File: src/rtl/dfr_pkg.sv
// Shared types for the DFR run sequencer: FSM states, run phases and the
// phase-skipping helper.
package dfr_pkg;

  typedef enum logic [2:0] {
    S_IDLE,
    S_FETCH,
    S_LOAD,
    S_STEP,
    S_MAC_WAIT,
    S_WRITE,
    S_NEXT,
    S_DONE
  } seq_state_t;

  typedef enum logic [1:0] {
    PHASE_IDLE  = 2'd0,
    PHASE_INIT  = 2'd1,
    PHASE_TRAIN = 2'd2,
    PHASE_TEST  = 2'd3
  } phase_t;

  // First phase after cur whose sample count is non-zero; nz = {test, train, init}.
  // PHASE_IDLE means no phase remains.
  function automatic phase_t next_phase(input phase_t cur, input logic [2:0] nz);
    phase_t np;
    np = PHASE_IDLE;
    if (cur == PHASE_IDLE && nz[0]) np = PHASE_INIT;
    else if ((cur == PHASE_IDLE || cur == PHASE_INIT) && nz[1]) np = PHASE_TRAIN;
    else if (cur != PHASE_TEST && nz[2]) np = PHASE_TEST;
    return np;
  endfunction

endpackage

File: src/rtl/dfr_step_counter.sv
// Loadable down-counter with zero flag; used for reservoir steps and for
// samples remaining in the current phase.
module dfr_step_counter #(
  parameter int unsigned WIDTH = 32
) (
  input  logic             clk,
  input  logic             rst,
  input  logic             load,
  input  logic [WIDTH-1:0] load_val,
  input  logic             dec,
  output logic             zero
);

  logic [WIDTH-1:0] cnt_q, cnt_d;

  always_comb begin
    cnt_d = cnt_q;
    if (load) cnt_d = load_val;
    else if (dec && cnt_q != '0) cnt_d = cnt_q - WIDTH'(1);
  end

  always_ff @(posedge clk or posedge rst) begin
    if (rst) cnt_q <= '0;
    else     cnt_q <= cnt_d;
  end

  assign zero = (cnt_q == '0);

endmodule

File: src/rtl/dfr_phase_sequencer.sv
// Sequences one DFR run (init -> train -> test) for dfr_core_top.
// Optional macro DFR_SEQ_ABORT_EN adds an abort input.
module dfr_phase_sequencer
  import dfr_pkg::*;
#(
  parameter int unsigned ADDR_WIDTH = 16,
  parameter int unsigned CNT_WIDTH  = 32
) (
  input  logic                  clk,
  input  logic                  rst,
  input  logic                  start,
  input  logic [CNT_WIDTH-1:0]  num_init_samples,
  input  logic [CNT_WIDTH-1:0]  num_train_samples,
  input  logic [CNT_WIDTH-1:0]  num_test_samples,
  input  logic [CNT_WIDTH-1:0]  num_steps_per_sample,
  output logic                  in_mem_rd_en,
  output logic [ADDR_WIDTH-1:0] in_mem_addr,
  output logic                  sample_load,
  output logic                  res_step,
  output logic                  hist_wr_en,
  output logic [ADDR_WIDTH-1:0] hist_addr,
  output logic                  mac_start,
  input  logic                  mac_done,
`ifdef DFR_SEQ_ABORT_EN
  input  logic                  abort,
`endif
  output logic                  out_wr_en,
  output logic [ADDR_WIDTH-1:0] out_addr,
  output logic [1:0]            phase,
  output logic                  busy,
  output logic                  done,
  output logic                  cfg_err
);

  seq_state_t state_q, state_d;
  phase_t     phase_q, phase_d, next_ph;
  logic       cfg_err_q, cfg_err_d, mac_start_q, mac_start_d;
  logic [ADDR_WIDTH-1:0] in_addr_q, in_addr_d, hist_addr_q, hist_addr_d, out_addr_q, out_addr_d;
  logic [CNT_WIDTH-1:0]  ni_q, ni_d, nt_q, nt_d, ns_q, ns_d, n_q, n_d;
  logic [CNT_WIDTH-1:0]  samp_val;
  logic       samp_load, samp_dec, samp_zero, step_load, step_dec, step_zero;
  logic [2:0] nz_in, nz_q;

  function automatic logic [CNT_WIDTH-1:0] pick(input phase_t p, input logic [CNT_WIDTH-1:0] a,
                                                input logic [CNT_WIDTH-1:0] b, input logic [CNT_WIDTH-1:0] c);
    case (p)
      PHASE_INIT:  return a;
      PHASE_TRAIN: return b;
      default:     return c;
    endcase
  endfunction

  assign nz_in = {num_test_samples != '0, num_train_samples != '0, num_init_samples != '0};
  assign nz_q  = {ns_q != '0, nt_q != '0, ni_q != '0};
  assign busy  = (state_q != S_IDLE) && (state_q != S_DONE);

  always_comb begin
    state_d     = state_q;
    phase_d     = phase_q;
    cfg_err_d   = 1'b0;
    in_addr_d   = in_addr_q;
    hist_addr_d = hist_addr_q;
    out_addr_d  = out_addr_q;
    ni_d        = ni_q;
    nt_d        = nt_q;
    ns_d        = ns_q;
    n_d         = n_q;
    samp_load   = 1'b0;
    samp_val    = '0;
    samp_dec    = 1'b0;
    step_load   = 1'b0;
    step_dec    = 1'b0;
    next_ph     = PHASE_IDLE;
    case (state_q)
      S_IDLE: if (start) begin
        if (num_steps_per_sample == '0 || nz_in == 3'b000) begin
          cfg_err_d = 1'b1;
        end else begin
          state_d     = S_FETCH;
          next_ph     = next_phase(PHASE_IDLE, nz_in);
          phase_d     = next_ph;
          ni_d        = num_init_samples;
          nt_d        = num_train_samples;
          ns_d        = num_test_samples;
          n_d         = num_steps_per_sample;
          samp_load   = 1'b1;
          samp_val    = pick(next_ph, num_init_samples, num_train_samples, num_test_samples) - CNT_WIDTH'(1);
          in_addr_d   = '0;
          hist_addr_d = '0;
          out_addr_d  = '0;
        end
      end
      S_FETCH: state_d = S_LOAD;
      S_LOAD: begin
        step_load = 1'b1;
        state_d   = S_STEP;
      end
      S_STEP: begin
        step_dec = 1'b1;
        if (phase_q != PHASE_INIT) hist_addr_d = hist_addr_q + ADDR_WIDTH'(1);
        if (step_zero) state_d = (phase_q == PHASE_TEST) ? S_MAC_WAIT : S_NEXT;
      end
      S_MAC_WAIT: if (mac_done) state_d = S_WRITE;
      S_WRITE: begin
        out_addr_d = out_addr_q + ADDR_WIDTH'(1);
        state_d    = S_NEXT;
      end
      S_NEXT: begin
        in_addr_d = in_addr_q + ADDR_WIDTH'(1);
        state_d   = S_FETCH;
        if (!samp_zero) begin
          samp_dec = 1'b1;
        end else begin
          // Last sample of this phase: jump over empty phases or finish.
          next_ph = next_phase(phase_q, nz_q);
          if (next_ph == PHASE_IDLE) begin
            state_d = S_DONE;
            phase_d = PHASE_IDLE;
          end else begin
            phase_d   = next_ph;
            samp_load = 1'b1;
            samp_val  = pick(next_ph, ni_q, nt_q, ns_q) - CNT_WIDTH'(1);
          end
        end
      end
      S_DONE:  state_d = S_IDLE;
      default: state_d = S_IDLE;
    endcase
`ifdef DFR_SEQ_ABORT_EN
    if (abort && busy) begin
      state_d = S_IDLE;
      phase_d = PHASE_IDLE;
    end
`else
`endif
    mac_start_d = (state_q == S_STEP) && (state_d == S_MAC_WAIT);
  end

  always_ff @(posedge clk or posedge rst) begin
    if (rst) begin
      state_q     <= S_IDLE;
      phase_q     <= PHASE_IDLE;
      cfg_err_q   <= 1'b0;
      mac_start_q <= 1'b0;
      in_addr_q   <= '0;
      hist_addr_q <= '0;
      out_addr_q  <= '0;
      ni_q        <= '0;
      nt_q        <= '0;
      ns_q        <= '0;
      n_q         <= '0;
    end else begin
      state_q     <= state_d;
      phase_q     <= phase_d;
      cfg_err_q   <= cfg_err_d;
      mac_start_q <= mac_start_d;
      in_addr_q   <= in_addr_d;
      hist_addr_q <= hist_addr_d;
      out_addr_q  <= out_addr_d;
      ni_q        <= ni_d;
      nt_q        <= nt_d;
      ns_q        <= ns_d;
      n_q         <= n_d;
    end
  end

  dfr_step_counter #(.WIDTH(CNT_WIDTH)) u_step_cnt (
    .clk(clk), .rst(rst), .load(step_load), .load_val(n_q - CNT_WIDTH'(1)),
    .dec(step_dec), .zero(step_zero)
  );

  dfr_step_counter #(.WIDTH(CNT_WIDTH)) u_samp_cnt (
    .clk(clk), .rst(rst), .load(samp_load), .load_val(samp_val),
    .dec(samp_dec), .zero(samp_zero)
  );

`ifdef DFR_SEQ_ABORT_EN
  // Abort returns straight to IDLE, so its done pulse comes from a flop.
  logic abort_done_q;
  always_ff @(posedge clk or posedge rst) begin
    if (rst) abort_done_q <= 1'b0;
    else     abort_done_q <= abort && busy;
  end
  assign done = (state_q == S_DONE) || abort_done_q;
`else
  assign done = (state_q == S_DONE);
`endif

  assign in_mem_rd_en = (state_q == S_FETCH);
  assign in_mem_addr  = in_addr_q;
  assign sample_load  = (state_q == S_LOAD);
  assign res_step     = (state_q == S_STEP);
  assign hist_wr_en   = (state_q == S_STEP) && (phase_q != PHASE_INIT);
  assign hist_addr    = hist_addr_q;
  assign mac_start    = mac_start_q;
  assign out_wr_en    = (state_q == S_WRITE);
  assign out_addr     = out_addr_q;
  assign phase        = phase_q;
  assign cfg_err      = cfg_err_q;

endmodule
File: config.mk
export PLATFORM = asap7
export DESIGN_NAME = dfr_phase_sequencer
export DESIGN_NICKNAME = d
export VERILOG_FILES = /design/src/rtl/dfr_pkg.sv /design/src/rtl/dfr_step_counter.sv /design/src/rtl/dfr_phase_sequencer.sv
export SDC_FILE = /design/constraint.sdc
export NUM_CORES = 1
export LEC_CHECK = 0
export ABC_AREA = 0
export BUFFER_PORTS_ARGS = -buffer_cell BUFx2_ASAP7_75t_R
export CAP_MARGIN = 5
export CORE_MARGIN = 1
export CORE_UTILIZATION = 50
export CORNER = BC
export DETAILED_ROUTE_END_ITERATION = 12
export GPL_TIMING_DRIVEN = 1
export PLACE_DENSITY_LB_ADDON = 0.08
export SYNTH_ARGS = -nofsm -noshare
export SYNTH_HDL_FRONTEND = slang
export SYNTH_SLANG_ARGS = --single-unit
File: constraint.sdc
# times in ps, capacitances in fF
create_clock -name clk -period 1200 [get_ports clk]
set_clock_uncertainty 10 [all_clocks]
set_input_delay 120 -clock clk [delete_from_list [all_inputs] [get_ports clk]]
set_output_delay 120 -clock clk [all_outputs]
set_load 0.5 [all_outputs]
File: asap7_excerpts/config.mk
# Some lines of asap7/config.mk
# The design's config.mk overrides what is set with ?=.
export DONT_USE_CELLS          = *x1p*_ASAP7* *xp*_ASAP7*
export DONT_USE_CELLS          += SDF* ICG*
export IO_PLACER_H             ?= M4
export IO_PLACER_V             ?= M5
export MIN_ROUTING_LAYER       ?= M2
export MIN_CLK_ROUTING_LAYER   ?= M4
export MAX_ROUTING_LAYER       ?= M7
File: asap7_excerpts/tech.lef
# Some lines of asap7/lef/asap7_tech_1x_201209.lef
LAYER M1
  TYPE ROUTING ;
  DIRECTION VERTICAL ;
  PITCH 0.036 ;
  WIDTH 0.018 ;
END M1
LAYER M2
  TYPE ROUTING ;
  DIRECTION HORIZONTAL ;
  WIDTH 0.018 ;
  PITCH 0.045 0.036 ;
END M2
LAYER M3
  TYPE ROUTING ;
  DIRECTION VERTICAL ;
  PITCH 0.036 ;
  WIDTH 0.018 ;
END M3
LAYER M4
  TYPE ROUTING ;
  DIRECTION HORIZONTAL ;
  PITCH 0.048 ;
  WIDTH 0.024 ;
END M4
LAYER M5
  TYPE ROUTING ;
  DIRECTION VERTICAL ;
  PITCH 0.048 ;
  WIDTH 0.024 ;
END M5
LAYER M6
  TYPE ROUTING ;
  DIRECTION HORIZONTAL ;
  PITCH 0.064 ;
  WIDTH 0.032 ;
END M6
LAYER M7
  TYPE ROUTING ;
  DIRECTION VERTICAL ;
  PITCH 0.064 ;
  WIDTH 0.032 ;
  TYPE ROUTING ;
  DIRECTION VERTICAL ;
END M7
# Some lines of asap7/lef/asap7sc7p5t_28_R_1x_220121a.lef
SITE asap7sc7p5t
  CLASS CORE ;
  SIZE 0.054 BY 0.270 ;
END asap7sc7p5t
File: asap7_excerpts/setRC.tcl
# Some lines of asap7/setRC.tcl
# kohm/um and fF/um, for estimates until the routed wires are extracted.
set_layer_rc -layer M2 -resistance 4.62311E-02 -capacitance 1.84542E-01
set_layer_rc -layer M3 -resistance 3.63251E-02 -capacitance 1.53955E-01
set_layer_rc -layer M4 -resistance 2.03083E-02 -capacitance 1.89434E-01
set_layer_rc -layer M5 -resistance 1.93005E-02 -capacitance 1.71593E-01
set_layer_rc -layer M6 -resistance 1.18619E-02 -capacitance 1.76146E-01
set_layer_rc -layer M7 -resistance 1.25311E-02 -capacitance 1.47030E-01
set_wire_rc -signal -resistance 3.23151E-02 -capacitance 1.73323E-01
set_wire_rc -clock -resistance 5.13971E-02 -capacitance 1.44549E-01
File: asap7_excerpts/cells.lib
/* An excerpt, not the whole library; the values are those that the flow read. Cells: for some kinds
   of gate, the type with the most total area after synthesis of run 1. Some cells of the worst
   setup path after synthesis of run 1 are included. Delay tables are given for some arcs of that
   path, cut to the rows and columns near its slews and loads. Where several tables fit an arc's
   edges, the slowest sets its delay; tables that set no delay on this path are left out. All files
   have the units and conditions of the first. Everything else is left out. */
/* asap7/lib/NLDM/asap7sc7p5t_AO_RVT_FF_nldm_211120.lib.gz */
library (asap7sc7p5t_AO_RVT_FF_nldm_211120) {
  delay_model : table_lookup;
  capacitive_load_unit (1,ff);
  leakage_power_unit : "1pW";
  time_unit : "1ps";
  voltage_unit : "1V";
  nom_temperature : 0;
  nom_voltage : 0.77;
  operating_conditions (PVT_0P77V_0C) {
    process : 1;
    temperature : 0;
    voltage : 0.77;
  }
  lu_table_template (delay_template_7x7_x1) {
    variable_1 : input_net_transition;
    variable_2 : total_output_net_capacitance;
  }
  cell (AO21x1_ASAP7_75t_R) {
    area : 0.08748;
    leakage_power () {
      value : 82.0151;
    }
    pin (Y) {
      direction : output;
      function : "(A1 * A2) + (B)";
    }
    pin (A1) {
      direction : input;
      capacitance : 0.620008;
    }
    pin (A2) {
      direction : input;
      capacitance : 0.634173;
    }
    pin (B) {
      direction : input;
      capacitance : 0.634463;
    }
  }
  cell (AOI21x1_ASAP7_75t_R) {
    area : 0.11664;
    pin (Y) {
      direction : output;
      function : "(!A1 * !B) + (!A2 * !B)";
      timing () {
        related_pin : "B";
        timing_sense : negative_unate;
        timing_type : combinational;
        when : "(A1 * !A2)";
        cell_rise (delay_template_7x7_x1) {
          index_1 ("5, 10, 20");
          index_2 ("0.36, 0.72, 1.44");
          values ( \
            "6.58224, 7.57425, 9.47029", \
            "8.05003, 9.04459, 10.9626", \
            "10.1169, 11.4443, 13.8547" \
          );
        }
      }
    }
    pin (A1) {
      direction : input;
      capacitance : 1.23979;
    }
    pin (A2) {
      direction : input;
      capacitance : 1.08977;
    }
    pin (B) {
      direction : input;
      capacitance : 1.24162;
    }
  }
}
/* asap7/lib/NLDM/asap7sc7p5t_INVBUF_RVT_FF_nldm_220122.lib.gz */
library (asap7sc7p5t_INVBUF_RVT_FF_nldm_211120) {
  lu_table_template (delay_template_7x7_x1) {
    variable_1 : input_net_transition;
    variable_2 : total_output_net_capacitance;
  }
  cell (BUFx6f_ASAP7_75t_R) {
    area : 0.1458;
    pin (Y) {
      direction : output;
      function : "A";
      timing () {
        related_pin : "A";
        timing_sense : positive_unate;
        timing_type : combinational;
        cell_fall (delay_template_7x7_x1) {
          index_1 ("5, 10, 20");
          index_2 ("2.88, 5.76, 11.52");
          values ( \
            "11.6621, 13.293, 16.0337", \
            "13.3651, 14.9841, 17.745", \
            "16.4406, 18.0847, 20.795" \
          );
        }
      }
    }
    pin (A) {
      direction : input;
      capacitance : 1.33316;
    }
  }
}
/* asap7/lib/NLDM/asap7sc7p5t_OA_RVT_FF_nldm_211120.lib.gz */
library (asap7sc7p5t_OA_RVT_FF_nldm_211120) {
  cell (OA21x2_ASAP7_75t_R) {
    area : 0.10206;
    leakage_power () {
      value : 118.393;
    }
    pin (Y) {
      direction : output;
      function : "(A1 * B) + (A2 * B)";
    }
    pin (A1) {
      direction : input;
      capacitance : 0.618357;
    }
    pin (A2) {
      direction : input;
      capacitance : 0.64849;
    }
    pin (B) {
      direction : input;
      capacitance : 0.636321;
    }
  }
}
/* asap7/lib/NLDM/asap7sc7p5t_SIMPLE_RVT_FF_nldm_211120.lib.gz */
library (asap7sc7p5t_SIMPLE_RVT_FF_nldm_250407) {
  lu_table_template (delay_template_7x7) {
    variable_1 : input_net_transition;
    variable_2 : total_output_net_capacitance;
  }
  cell (NAND2x1_ASAP7_75t_R) {
    area : 0.08748;
    cell_leakage_power : 73.0228;
    leakage_power () {
      value : 73.0228;
    }
    pin (Y) {
      direction : output;
      function : "(!A) + (!B)";
    }
    pin (A) {
      direction : input;
      capacitance : 1.07898;
    }
    pin (B) {
      direction : input;
      capacitance : 1.08055;
    }
  }
  cell (OR3x1_ASAP7_75t_R) {
    area : 0.08748;
    pin (Y) {
      direction : output;
      function : "(A) + (B) + (C)";
      timing () {
        related_pin : "B";
        timing_sense : positive_unate;
        timing_type : combinational;
        cell_fall (delay_template_7x7) {
          index_1 ("10, 20, 40");
          index_2 ("1.44, 2.88");
          values ( \
            "22.8326, 27.0857", \
            "25.0305, 29.2927", \
            "28.6273, 33.0291" \
          );
        }
      }
    }
    pin (A) {
      direction : input;
      capacitance : 0.653695;
    }
    pin (B) {
      direction : input;
      capacitance : 0.613187;
    }
    pin (C) {
      direction : input;
      capacitance : 0.646268;
    }
  }
  cell (XNOR2x2_ASAP7_75t_R) {
    area : 0.16038;
    cell_leakage_power : 154.365;
    leakage_power () {
      value : 154.365;
    }
    pin (Y) {
      direction : output;
      function : "(A * B) + (!A * !B)";
    }
    pin (A) {
      direction : input;
      capacitance : 1.08224;
    }
    pin (B) {
      direction : input;
      capacitance : 1.01434;
    }
  }
  cell (XOR2x2_ASAP7_75t_R) {
    area : 0.16038;
    pin (Y) {
      direction : output;
      function : "(A * !B) + (!A * B)";
      timing () {
        related_pin : "B";
        timing_sense : positive_unate;
        timing_type : combinational;
        when : "!A";
        cell_fall (delay_template_7x7) {
          index_1 ("10, 20, 40");
          index_2 ("1.44, 2.88");
          values ( \
            "19.9638, 22.5394", \
            "22.293, 24.8665", \
            "26.215, 28.8467" \
          );
        }
      }
    }
    pin (A) {
      direction : input;
      capacitance : 0.995826;
    }
    pin (B) {
      direction : input;
      capacitance : 1.08174;
    }
  }
}
/* asap7/lib/NLDM/asap7sc7p5t_SEQ_RVT_FF_nldm_220123.lib */
library (asap7sc7p5t_SEQ_RVT_FF_nldm_220123) {
  cell (DFFASRHQNx1_ASAP7_75t_R) {
    area : 0.37908;
    leakage_power () {
      value : 190.671;
    }
    pin (QN) {
      direction : output;
      function : "IQN";
    }
    pin (CLK) {
      direction : input;
      capacitance : 0.503152;
    }
    pin (D) {
      direction : input;
      capacitance : 0.623429;
    }
    pin (RESETN) {
      direction : input;
      capacitance : 0.802909;
    }
    pin (SETN) {
      direction : input;
      capacitance : 1.16446;
    }
    ff (IQN,IQNN) {
      clear : "!SETN";
      clocked_on : "CLK";
      next_state : "!D";
      preset : "!RESETN";
    }
  }
}
Word level (Yosys, flattened, before mapping)
Cells that the tools add are included.

storage, ports and cells
  flip-flop bits (word level) = 247
  input bits = 132
  output and inout bits = 59
  logic and storage cells = 138

operators by class
  add/subtract/negate cells = 8
  equal/unequal tests = 21
  muxes and demuxes = 59
  bitwise gates (word level) = 1
  reductions and logical operators = 36

operators with widths
  operator                                                                 count
  32-bit two-way mux                                                       14
  32-bit nonzero test                                                      8
  32-bit one-hot mux with 2 select lines                                   3
  32-bit by 1-bit subtractor with 32-bit output, second input constant     5
  32-bit zero test                                                         3
  16-bit one-hot mux with 2 select lines                                   3
  16-bit by 1-bit adder with 16-bit output, second input constant          3
  16-bit two-way mux                                                       3
  2-bit two-way mux                                                        16
  3-bit one-hot mux with 8 select lines                                    1
  3-bit two-way mux                                                        6
  3-bit equality test, second input constant                               5
  1-bit two-way mux                                                        11
  2-bit nonzero test                                                       5
  3-bit AND reduction                                                      3
  1-bit logical AND                                                        8
  2-bit inequality test, second input constant                             4
  4-bit AND reduction                                                      2
  2-bit by 1-bit equality test with 1-bit output, second input constant    3
  2-bit equality test, second input constant                               3
  3-bit by 2-bit equality test with 1-bit output, second input constant    2
  3-bit zero test                                                          2
  2-bit zero test                                                          2
  2-bit by 1-bit inequality test with 1-bit output, second input constant  2
  7 further kinds                                                          8

Depth between registers and ports, before layout
Gate-level depths: netlist of run 1.

  word-level depth = 17
  mapped depth = 15
  depth with buffers taken out = 13

By module
From an unflattened synthesis of run 1, not the netlist that was laid out.

unflattened totals
  cells, all modules = 1,798
  area, all modules = 252.905 um^2

modules (own cells, without submodules)
  module               instances  cells an instance  area each (um^2)  sequential area each (um^2)
  dfr_phase_sequencer  1          1,290              180.879           69.372
  dfr_step_counter     2          254                36.013            12.131

Least setup slack after synthesis of run 1
Ideal clock, no wire load.

  path kind = in2reg
  start point = in num_train_samples[11]
  end point = reg u_samp_cnt.cnt_q[26]
  setup time = 15.2 ps
  arrival time = 455.8 ps
  data required time = 1,174.8 ps
  path slack = 719.0 ps
  cell stages on the path = 13
  buffers on the path = 1
  cells stage by stage = OR4x1 OR5x1 OR3x1 OA211x2 BUFx6f AO221x1 OR5x1 OR4x2 OR3x1 OR3x1 XOR2x2 OA211x2 AOI21x1

on the way
  cells in the longest elaborated chain, start to end = 16
  elaborated cells between the ends (all ways) = 23
  classes of those cells = add/sub (1); eq/ne (2); mux (16); reduce/logical (4)

ends and longest elaborated chain
  item                                                                                   RTL line                   text
  from (decl)                                                                            dfr_phase_sequencer.sv:13  input logic [CNT_WIDTH-1:0] num_train_samples,
  32-bit nonzero test                                                                    dfr_phase_sequencer.sv:53  assign nz_in = {num_test_samples != '0, num_train_samples != '0, num_init_samples != '0};
  2-bit two-way mux                                                                      dfr_pkg.sv:29              else if ((cur == PHASE_IDLE || cur == PHASE_INIT) && nz[1]) np = PHASE_TRAIN;
  2-bit two-way mux                                                                      dfr_pkg.sv:28              if (cur == PHASE_IDLE && nz[0]) np = PHASE_INIT;
  2-bit two-way mux                                                                      dfr_phase_sequencer.sv:76  if (num_steps_per_sample == '0 || nz_in == 3'b000) begin
  2-bit two-way mux                                                                      dfr_phase_sequencer.sv:75  S_IDLE: if (start) begin
  2-bit two-way mux                                                                      dfr_phase_sequencer.sv:74  case (state_q)
  2-bit equality test or 2-bit by 1-bit equality test with 1-bit output (tied branches)  dfr_phase_sequencer.sv:46  case (p)
  32-bit one-hot mux with 2 select lines                                                 dfr_phase_sequencer.sv:46
  32-bit two-way mux                                                                     dfr_phase_sequencer.sv:76
  32-bit two-way mux                                                                     dfr_phase_sequencer.sv:75
  32-bit two-way mux                                                                     dfr_phase_sequencer.sv:74
  32-bit by 1-bit subtractor with 32-bit output                                          dfr_phase_sequencer.sv:87  samp_val = pick(next_ph, num_init_samples, num_train_samples, num_test_samples) - CNT_WIDTH'(1);
  32-bit two-way mux                                                                     dfr_phase_sequencer.sv:76
  32-bit two-way mux                                                                     dfr_phase_sequencer.sv:75
  32-bit one-hot mux with 2 select lines                                                 dfr_phase_sequencer.sv:74
  32-bit two-way mux                                                                     dfr_step_counter.sv:18     if (load) cnt_d = load_val;
  to (signal assigned)                                                                   dfr_step_counter.sv:24     else cnt_q <= cnt_d;
  to (decl)                                                                              dfr_step_counter.sv:14     logic [WIDTH-1:0] cnt_q, cnt_d;

Parallel ways exist; a longest one is shown, timed or not. The select of a mux whose other input is x is not followed.
A chain may end at the register's enable or synchronous reset.

Final worst setup path of run 1
  start point = reg state_q[2]
  end point = reg u_step_cnt.cnt_q[26]

on the way
  cells in the longest elaborated chain, start to end = 4
  elaborated cells between the ends (all ways) = 7
  classes of those cells = eq/ne (2); mux (3); reduce/logical (2)

ends and longest elaborated chain
  item                                            RTL line                    text
  from (decl)                                     dfr_phase_sequencer.sv:35   seq_state_t state_q, state_d;
  from (signal assigned)                          dfr_phase_sequencer.sv:153  state_q <= state_d;
  3-bit by 2-bit equality test with 1-bit output  dfr_phase_sequencer.sv:74
  1-bit two-way mux                               dfr_phase_sequencer.sv:74
  1-bit logical AND                               dfr_step_counter.sv:19      else if (dec && cnt_q != '0) cnt_d = cnt_q - WIDTH'(1);
  2-bit nonzero test (no line)                    n/a
  to (signal assigned)                            dfr_step_counter.sv:24
  to (decl)                                       dfr_step_counter.sv:14

Parallel ways exist; a longest one is shown, timed or not.

Cells and area after synthesis of run 1, for the excerpt's cell types
cells by type
  library cell      count  area (um^2)
  DFFASRHQNx1       247    93.633
  OA21x2            217    22.147
  NAND2x1           185    16.184
  AO21x1            156    13.647
  XNOR2x2           54     8.661
  OR3x1             57     4.986
  AOI21x1           25     2.916
  XOR2x2            12     1.925
  BUFx6f            2      0.292
  other types (30)  774    73.833
  all cells         1,729  238.223

Worst setup path after synthesis of run 1, arc by arc
Ideal clock, no wire load.

launch
  path kind = in2reg
  arrival at the input port = 120.0 ps

arcs
  library cell  timing arc  edges         input slew (ps)  output load (fF)  arc delay (ps)  arrival at the output (ps)
  OR4x1         D -> Y      fall -> fall  0.0              0.56              24.0            144.0
  OR5x1         E -> Y      fall -> fall  9.1              2.08              37.7            181.7
  OR3x1         A -> Y      fall -> fall  18.6             0.57              21.1            202.9
  OA211x2       A2 -> Y     fall -> fall  7.9              1.33              22.8            225.7
  BUFx6f        A -> Y      fall -> fall  11.0             5.83              15.3            241.0
  AO221x1       B1 -> Y     fall -> fall  8.4              2.22              24.6            265.6
  OR5x1         C -> Y      fall -> fall  16.0             4.20              44.0            309.6
  OR4x2         C -> Y      fall -> fall  28.9             4.72              41.9            351.5
  OR3x1         B -> Y      fall -> fall  20.7             2.62              28.7            380.2
  OR3x1         C -> Y      fall -> fall  17.8             1.69              25.2            405.4
  XOR2x2        B -> Y      fall -> fall  13.4             0.57              19.2            424.6
  OA211x2       A2 -> Y     fall -> fall  6.4              1.24              22.2            446.9
  AOI21x1       B -> Y      fall -> rise  10.8             0.62              9.0             455.8

at the end point
  arrival time = 455.8 ps
  data required time = 1,174.8 ps
  path slack = 719.0 ps

==> results.toml, run 1 <==
[placed_design]
post_dp_cell_area_um2 = 261
hpwlAfterDp_um = 4660
place_ws_ps = 558
port_buffers = 190
gp_congestion = 0.604
dp.cells = 2235

[worst_setup_path]
crit_fanout = 42
arrival_ps = 697
crit_type = "flip-flop to flip-flop"
endpoint_kind = "flip-flop"
worst_setup_path_start_kind = "flip-flop"
regToRegSetupSlack_ps = 542
cp_data_required_time_ps = 1239

[timing]
finalHoldViolCount = 0
period_share = 0.548
clock.fmax_ghz = 1.52
whs_ps = 31.8
worst_pin_slew_ps = 269
final-max-slew-violation-count = 0
post-route-min-period_ps = 658
rsz0062_at_grt = "false"
maxSlewHeadroom = 0.159
fin_tns_setup_ps = 0
fin_ws_ps = 542
finalSetupViolCount = 0

[layout]
fin_util = 0.570
fillerInstances = 2606
fin_cells = 2263
fin_nets = 2226
drive_gt1_frac = 0.328
antenna_cells = 0
layout_common_cells = "DFFASRHQNx1 (247), TIEHIx1 (247), OA21x2 (217)"
postLayoutCellArea_um2 = 268
syn2layout_area_growth_pct = 12.5

[clocking]
htreeDepth = 1
clockBufferDepth = 3
cts.sinks = 247
clk_pin_slew_ps = 13
cts_tree = "done"
insertion_delay_ps = 67
cts_setup_buffers = 0
cts_made_buffers = 16
cts.hold.buffers_added = 0
cts-root-buf = "BUFx8"
post_cts_resize_count = 0

[routing]
wl_m2_um = 2140
wl_m4_um = 634
drt-total-wl_um = 6200
vias_per_cell = 8.24
dr_wl_m3_um = 3170
dr.first_iter.drc_count = 592
top_layer = "M6"
post_drt_wl_per_cell_um = 2.74
drc = 0
drtPass1Iterations = 4
vias = 18700
antenna_left = 0

[global_route]
first_global_vias = 16400
grt_first_pass_wirelength_um = 9250
grt_start_max_net_pins = 120
grtUsageTotal = 0.128
overflow = 0

[floorplan]
rows = 80
fp.dieW_um = 23.8
die_height_um = 23.8
start_util = 0.507
die_area_um2 = 568
io_pins = 191
core_um2 = 470

[synthesis]
synthTopCellsByArea = "DFFASRHQNx1 (39%), OA21x2 (9.3%), NAND2x1 (6.8%)"
ys_ff_latch = 247
ys_warn_count = 1
synth_seq_area_share = 0.393
post-synth-top-area-fraction = 0.393
async_reset_ff_frac = 1.00
synthesis.area_um2 = 238
netlist_instances = 1729
synth_cell_type_count = 39
synthFlopType = "DFFASRHQNx1"
yosysTopAreaCell = "DFFASRHQNx1"
avgSynthCellArea_um2 = 0.138

[outcome]
status = "completed"

[run]
cap_violations = 0

[hold_path]
hold_class = "flip-flop to flip-flop"

[power_and_ir_drop]
finalPower_mw = 0.548
power_density_nw_per_um2 = 2040
leakagePower_nw = 169
peakVddDrop_uv = 1990
[worst max-delay path, stage by stage, from the launching register on]
cell         delay, ps
DFFASRHQNx1         72
INVx1               38
OR3x1              101
INVx1              138
AND2x2              33
AO21x1              19
AND3x1              34
AND4x1              33
AND4x1              42
AND3x1              31
AND2x2              22
NAND2x1              6
OA211x2             32
OAI22x1             11
[per-layer routing]
layer,global-route usage,vias to the layer above
M1,-,6714
M2,0.293,10600
M3,0.276,1195
M4,0.0273,158
M5,0.0301,2
M6,0,0
M7,0,-
[synth_stat cells, drive strengths merged (22+ instances only)]
master / count
AOI21: 25
AO221: 25
AND5: 22
OA21: 217
AND2: 80
OA22: 23
AND4: 54
BUF: 97
NOR2: 34
OR4: 38
INV: 108
AO32: 31
AND3: 84
OR2: 47
XNOR2: 56
AO21: 156
NAND2: 185
OR3: 57
DFFASRHQN: 247
OAI21: 37
[final timing paths]
path                                      start              endpoint  depth (start not counted)
max                                  state_q[2]  u_step_cnt.cnt_q[26]                         13
min in group asynchronous                   rst           out_addr[9]                          2
min                        u_step_cnt.cnt_q[27]  u_step_cnt.cnt_q[27]                          1
min reg2reg                u_step_cnt.cnt_q[27]  u_step_cnt.cnt_q[27]                          1
max in group asynchronous                   rst   u_samp_cnt.cnt_q[0]                          3
max reg2reg                          state_q[2]  u_step_cnt.cnt_q[26]                         13
[kinds of logic after synthesis]
logic type,synth area share
XOR/XNOR,0.0459
flip-flops,0.393
AO/OA/AOI/OAI,0.270
other,0.000184
AND/OR/NAND/NOR,0.240
buffers and inverters,0.0502
[cell type report]
class / instances / area (µm²) / area share
Multi-Input combinational cell: 1276 / 133 / 0.495
Sequential cell: 247 / 93.6 / 0.349
Timing Repair Buffer: 198 / 15.0 / 0.0558
Tie cell: 247 / 10.8 / 0.0403
Clock buffer: 25 / 6.49 / 0.0242
Inverter: 108 / 4.75 / 0.0177
Tap cell: 160 / 4.67 / 0.0174
Clock inverter: 2 / 0.146 / 0.000544
[registers in the layout (all words and copies together) (netlist names)]
signal            flops
in_mem_addr          16
cfg_err               1
state_q               3
u_step_cnt.cnt_q     32
u_samp_cnt.cnt_q     32
hist_addr            16
mac_start             1
out_addr             16
ni_q                 32
phase                 2
ns_q                 32
nt_q                 32
n_q                  32
[power breakdown]
part           internal, mW  switching (mW)
logic                0.0136          0.0272
registers             0.241               0
clock network         0.151           0.115
Power figures use the tool's default switching activity.
==> run 2: changes to the inputs <==
--- a/config.mk
+++ b/config.mk
@@ -5,7 +5,7 @@
 export SDC_FILE = /design/constraint.sdc
 export NUM_CORES = 1
 export LEC_CHECK = 0
-export ABC_AREA = 0
+export ABC_AREA = 1
 export BUFFER_PORTS_ARGS = -buffer_cell BUFx2_ASAP7_75t_R
 export CAP_MARGIN = 5
 export CORE_MARGIN = 1
==> constraint.sdc (replaced) <==
# times in ps, capacitances in fF
create_clock -name clk -period 660 [get_ports clk]
set_clock_uncertainty 10 [all_clocks]
set_input_delay 66 -clock clk [delete_from_list [all_inputs] [get_ports clk]]
set_output_delay 66 -clock clk [all_outputs]
set_load 0.5 [all_outputs]
==> run 2 against run 1 <==
Synthesized cell count grew 18%. Worst setup slack lost 380 ps. Die area up 6.8%. Critical path depth down 5. Power grew to 6.3 times the previous value. Combinational power increased to 46 times the previous value. Cell count rose by 15%. Global-route usage decreased by 1.4 points. Fmax up 31%. Sequential power grew to 4.6 times the previous value. Largest power group is now combinational cells.
==> results.toml, run 2 <==
[outcome]
status = "completed"

[synthesis]
ys_ff_latch = 247
synth_seq_area_share = 0.366
netlist_instances = 2040
async_reset_ff_frac = 1.00
post-synth-top-area-fraction = 0.366
synthesis.area_um2 = 256
synthTopCellsByArea = "DFFASRHQNx1 (37%), NOR2x1 (12%), AO21x1 (8.0%)"
yosysTopAreaCell = "DFFASRHQNx1"
synthMostInstantiatedCell = "NOR2x1"
synth_cell_type_count = 39
synthFlopType = "DFFASRHQNx1"
avgSynthCellArea_um2 = 0.126
ys_top_cells_by_count = "NOR2x1 (340), INVx1 (277), DFFASRHQNx1 (247)"
ys_warn_count = 1

[routing]
wl_m2_um = 2280
vias_per_cell = 7.16
wl_m4_um = 536
drc = 0
dr.first_iter.drc_count = 475
post_drt_wl_per_cell_um = 2.23
top_layer = "M5"
dr_wl_m3_um = 2890
vias = 18600
drt-total-wl_um = 5810
drtPass1Iterations = 3
antenna_left = 0

[clocking]
cts-root-buf = "BUFx8"
htreeDepth = 1
insertion_delay_ps = 66
cts_made_buffers = 16
cts_setup_buffers = 0
cts_tree = "done"
clockBufferDepth = 3
clk_pin_slew_ps = 16
cts.sinks = 247

[layout]
drive_gt1_frac = 0.189
fin_nets = 2561
antenna_cells = 0
syn2layout_area_growth_pct = 11.9
postLayoutCellArea_um2 = 287
layout_common_cells = "NOR2x1 (339), INVx1 (276), DFFASRHQNx1 (247), TIEHIx1 (247), AO21x1 (233)"
final_common_cell = "NOR2x1"
fillerInstances = 2960

[placed_design]
hpwlAfterDp_um = 4530
gp_congestion = 0.581
port_buffers = 190
post_dp_cell_area_um2 = 280

[worst_setup_path]
cp_data_required_time_ps = 698
worst_setup_path_start_kind = "flip-flop"
endpoint_kind = "flip-flop"
arrival_ps = 540
cp_common_cell = "INVx1"
crit_chain = "INVx2, NAND3x1, INVx1, AO21x1, BUFx3, INVx1, AO221x1, OA21x2"
crit_type = "flip-flop to flip-flop"
crit_fanout = 50
slowest_delay_ps = 88
critPathSlowestCell = "INVx1"

[global_route]
overflow = 0
grtUsageTotal = 0.114
first_global_vias = 17000
grt_first_pass_wirelength_um = 9110
grt_start_max_net_pins = 95

[power_and_ir_drop]
power_density_nw_per_um2 = 12000
leakagePower_nw = 145
peakVddDrop_uv = 3190
switching_share = 0.446
combPwrFrac = 0.550
p_sw_mw = 1.54
power_frac_seq = 0.322
internal-power_mw = 1.90
pwr-share-clk = 0.129

[floorplan]
rows = 83
io_pins = 191
core_um2 = 506
die_height_um = 24.6
die_area_um2 = 607
fp.dieW_um = 24.6
start_util = 0.506

[timing]
post-route-min-period_ps = 502
maxSlewHeadroom = 0.293
fin_tns_setup_ps = 0
finalSetupViolCount = 0
finalHoldViolCount = 0
final-max-slew-violation-count = 0
rsz0062_at_grt = "false"
clock.fmax_ghz = 1.99
period_share = 0.761
worst_pin_slew_ps = 226
whs_ps = 1.19

[run]
cap_violations = 0

[hold_path]
hold_class = "input pin to flip-flop"
==> run 2: cell count changes in the layout (fill, tap and decap cells not counted), sizes merged, moves of 22 or more <==
cell / change
AOI21: +96
OR3: -55
OA22: -22
XOR2: +26
AND4: -23
AO21: +77
INV: +177
XNOR2: -51
OAI21: +58
OA21: -173
NAND3: +27
NOR2: +313
==> run 2: repair_timing <==
action	CTS	global route
hold buffers	4	1
hold endpoints to repair	4	1
resized for setup	0	0
==> run 2: final timing paths <==
path,from,to,slack [ps],depth (start not counted)
worst max register to register,state_q[1],u_step_cnt.cnt_q[8],158,8
worst max-delay path,state_q[1],u_step_cnt.cnt_q[8],158,8
worst min-delay path,num_steps_per_sample[21],n_q[21],1,2
worst min register to register,u_samp_cnt.cnt_q[15],u_samp_cnt.cnt_q[15],28,1
max in group asynchronous,rst,hist_addr[2],465,3
min in group asynchronous,rst,in_mem_addr[13],19,2
==> run 2: area by class of cell <==
class                      instances  area (µm²)  area share
clock buffer                      19        5.32      0.0186
clock inverter                     5       0.452     0.00158
timing repair buffer             210        15.8      0.0550
sequential                       247        93.6       0.327
tap                              166        4.84      0.0169
tie                              247        10.8      0.0377
multi-input combinational       1425         143       0.500
inverter                         282        12.5      0.0435
==> run 2: metrics by stage <==
step	utilization	cells	setup WS, ps	power [mW]
floorplan	-	2286	114	2.81
global placement	0.554	2572	141	2.99
detailed placement	0.554	2572	129	3.00
CTS	0.566	2600	156	3.45
global route	0.566	2601	136	3.57
finish	0.566	2601	158	3.44
==> run 2: routing by layer <==
metal,global-route usage,vias to the layer above
M7,0,-
M2,0.282,10300
M3,0.237,995
M5,0.0164,0
M1,-,7191
M4,0.0219,100
M6,0,0
==> run 2: power groups by stage <==
stage | sequential (mW) | combinational [mW] | clock, mW
after detailed placement | 1.12 | 1.89 | 0
after floorplan | 1.08 | 1.73 | 0
after global placement | 1.11 | 1.88 | 0
after global routing | 1.12 | 1.99 | 0.464
after CTS | 1.11 | 1.89 | 0.449
final | 1.11 | 1.89 | 0.442
==> run 2: logic make-up (layout without fill, tap and decap cells) <==
logic type	count (synthesis)	in the layout	synth area share
XOR/XNOR	43	43	0.0269
AND/OR/NAND/NOR	841	841	0.311
AO/OA/AOI/OAI	541	541	0.222
buffers and inverters	367	516	0.0748
other	1	247	0.000171
flip-flops	247	247	0.366
==> run 2: critical path: cells and delay by family (launching register included) <==
kind | cells | cell delay, ps
buf+inv | 4 | 237
flops | 1 | 83
compound gates | 3 | 78
simple gates | 1 | 63
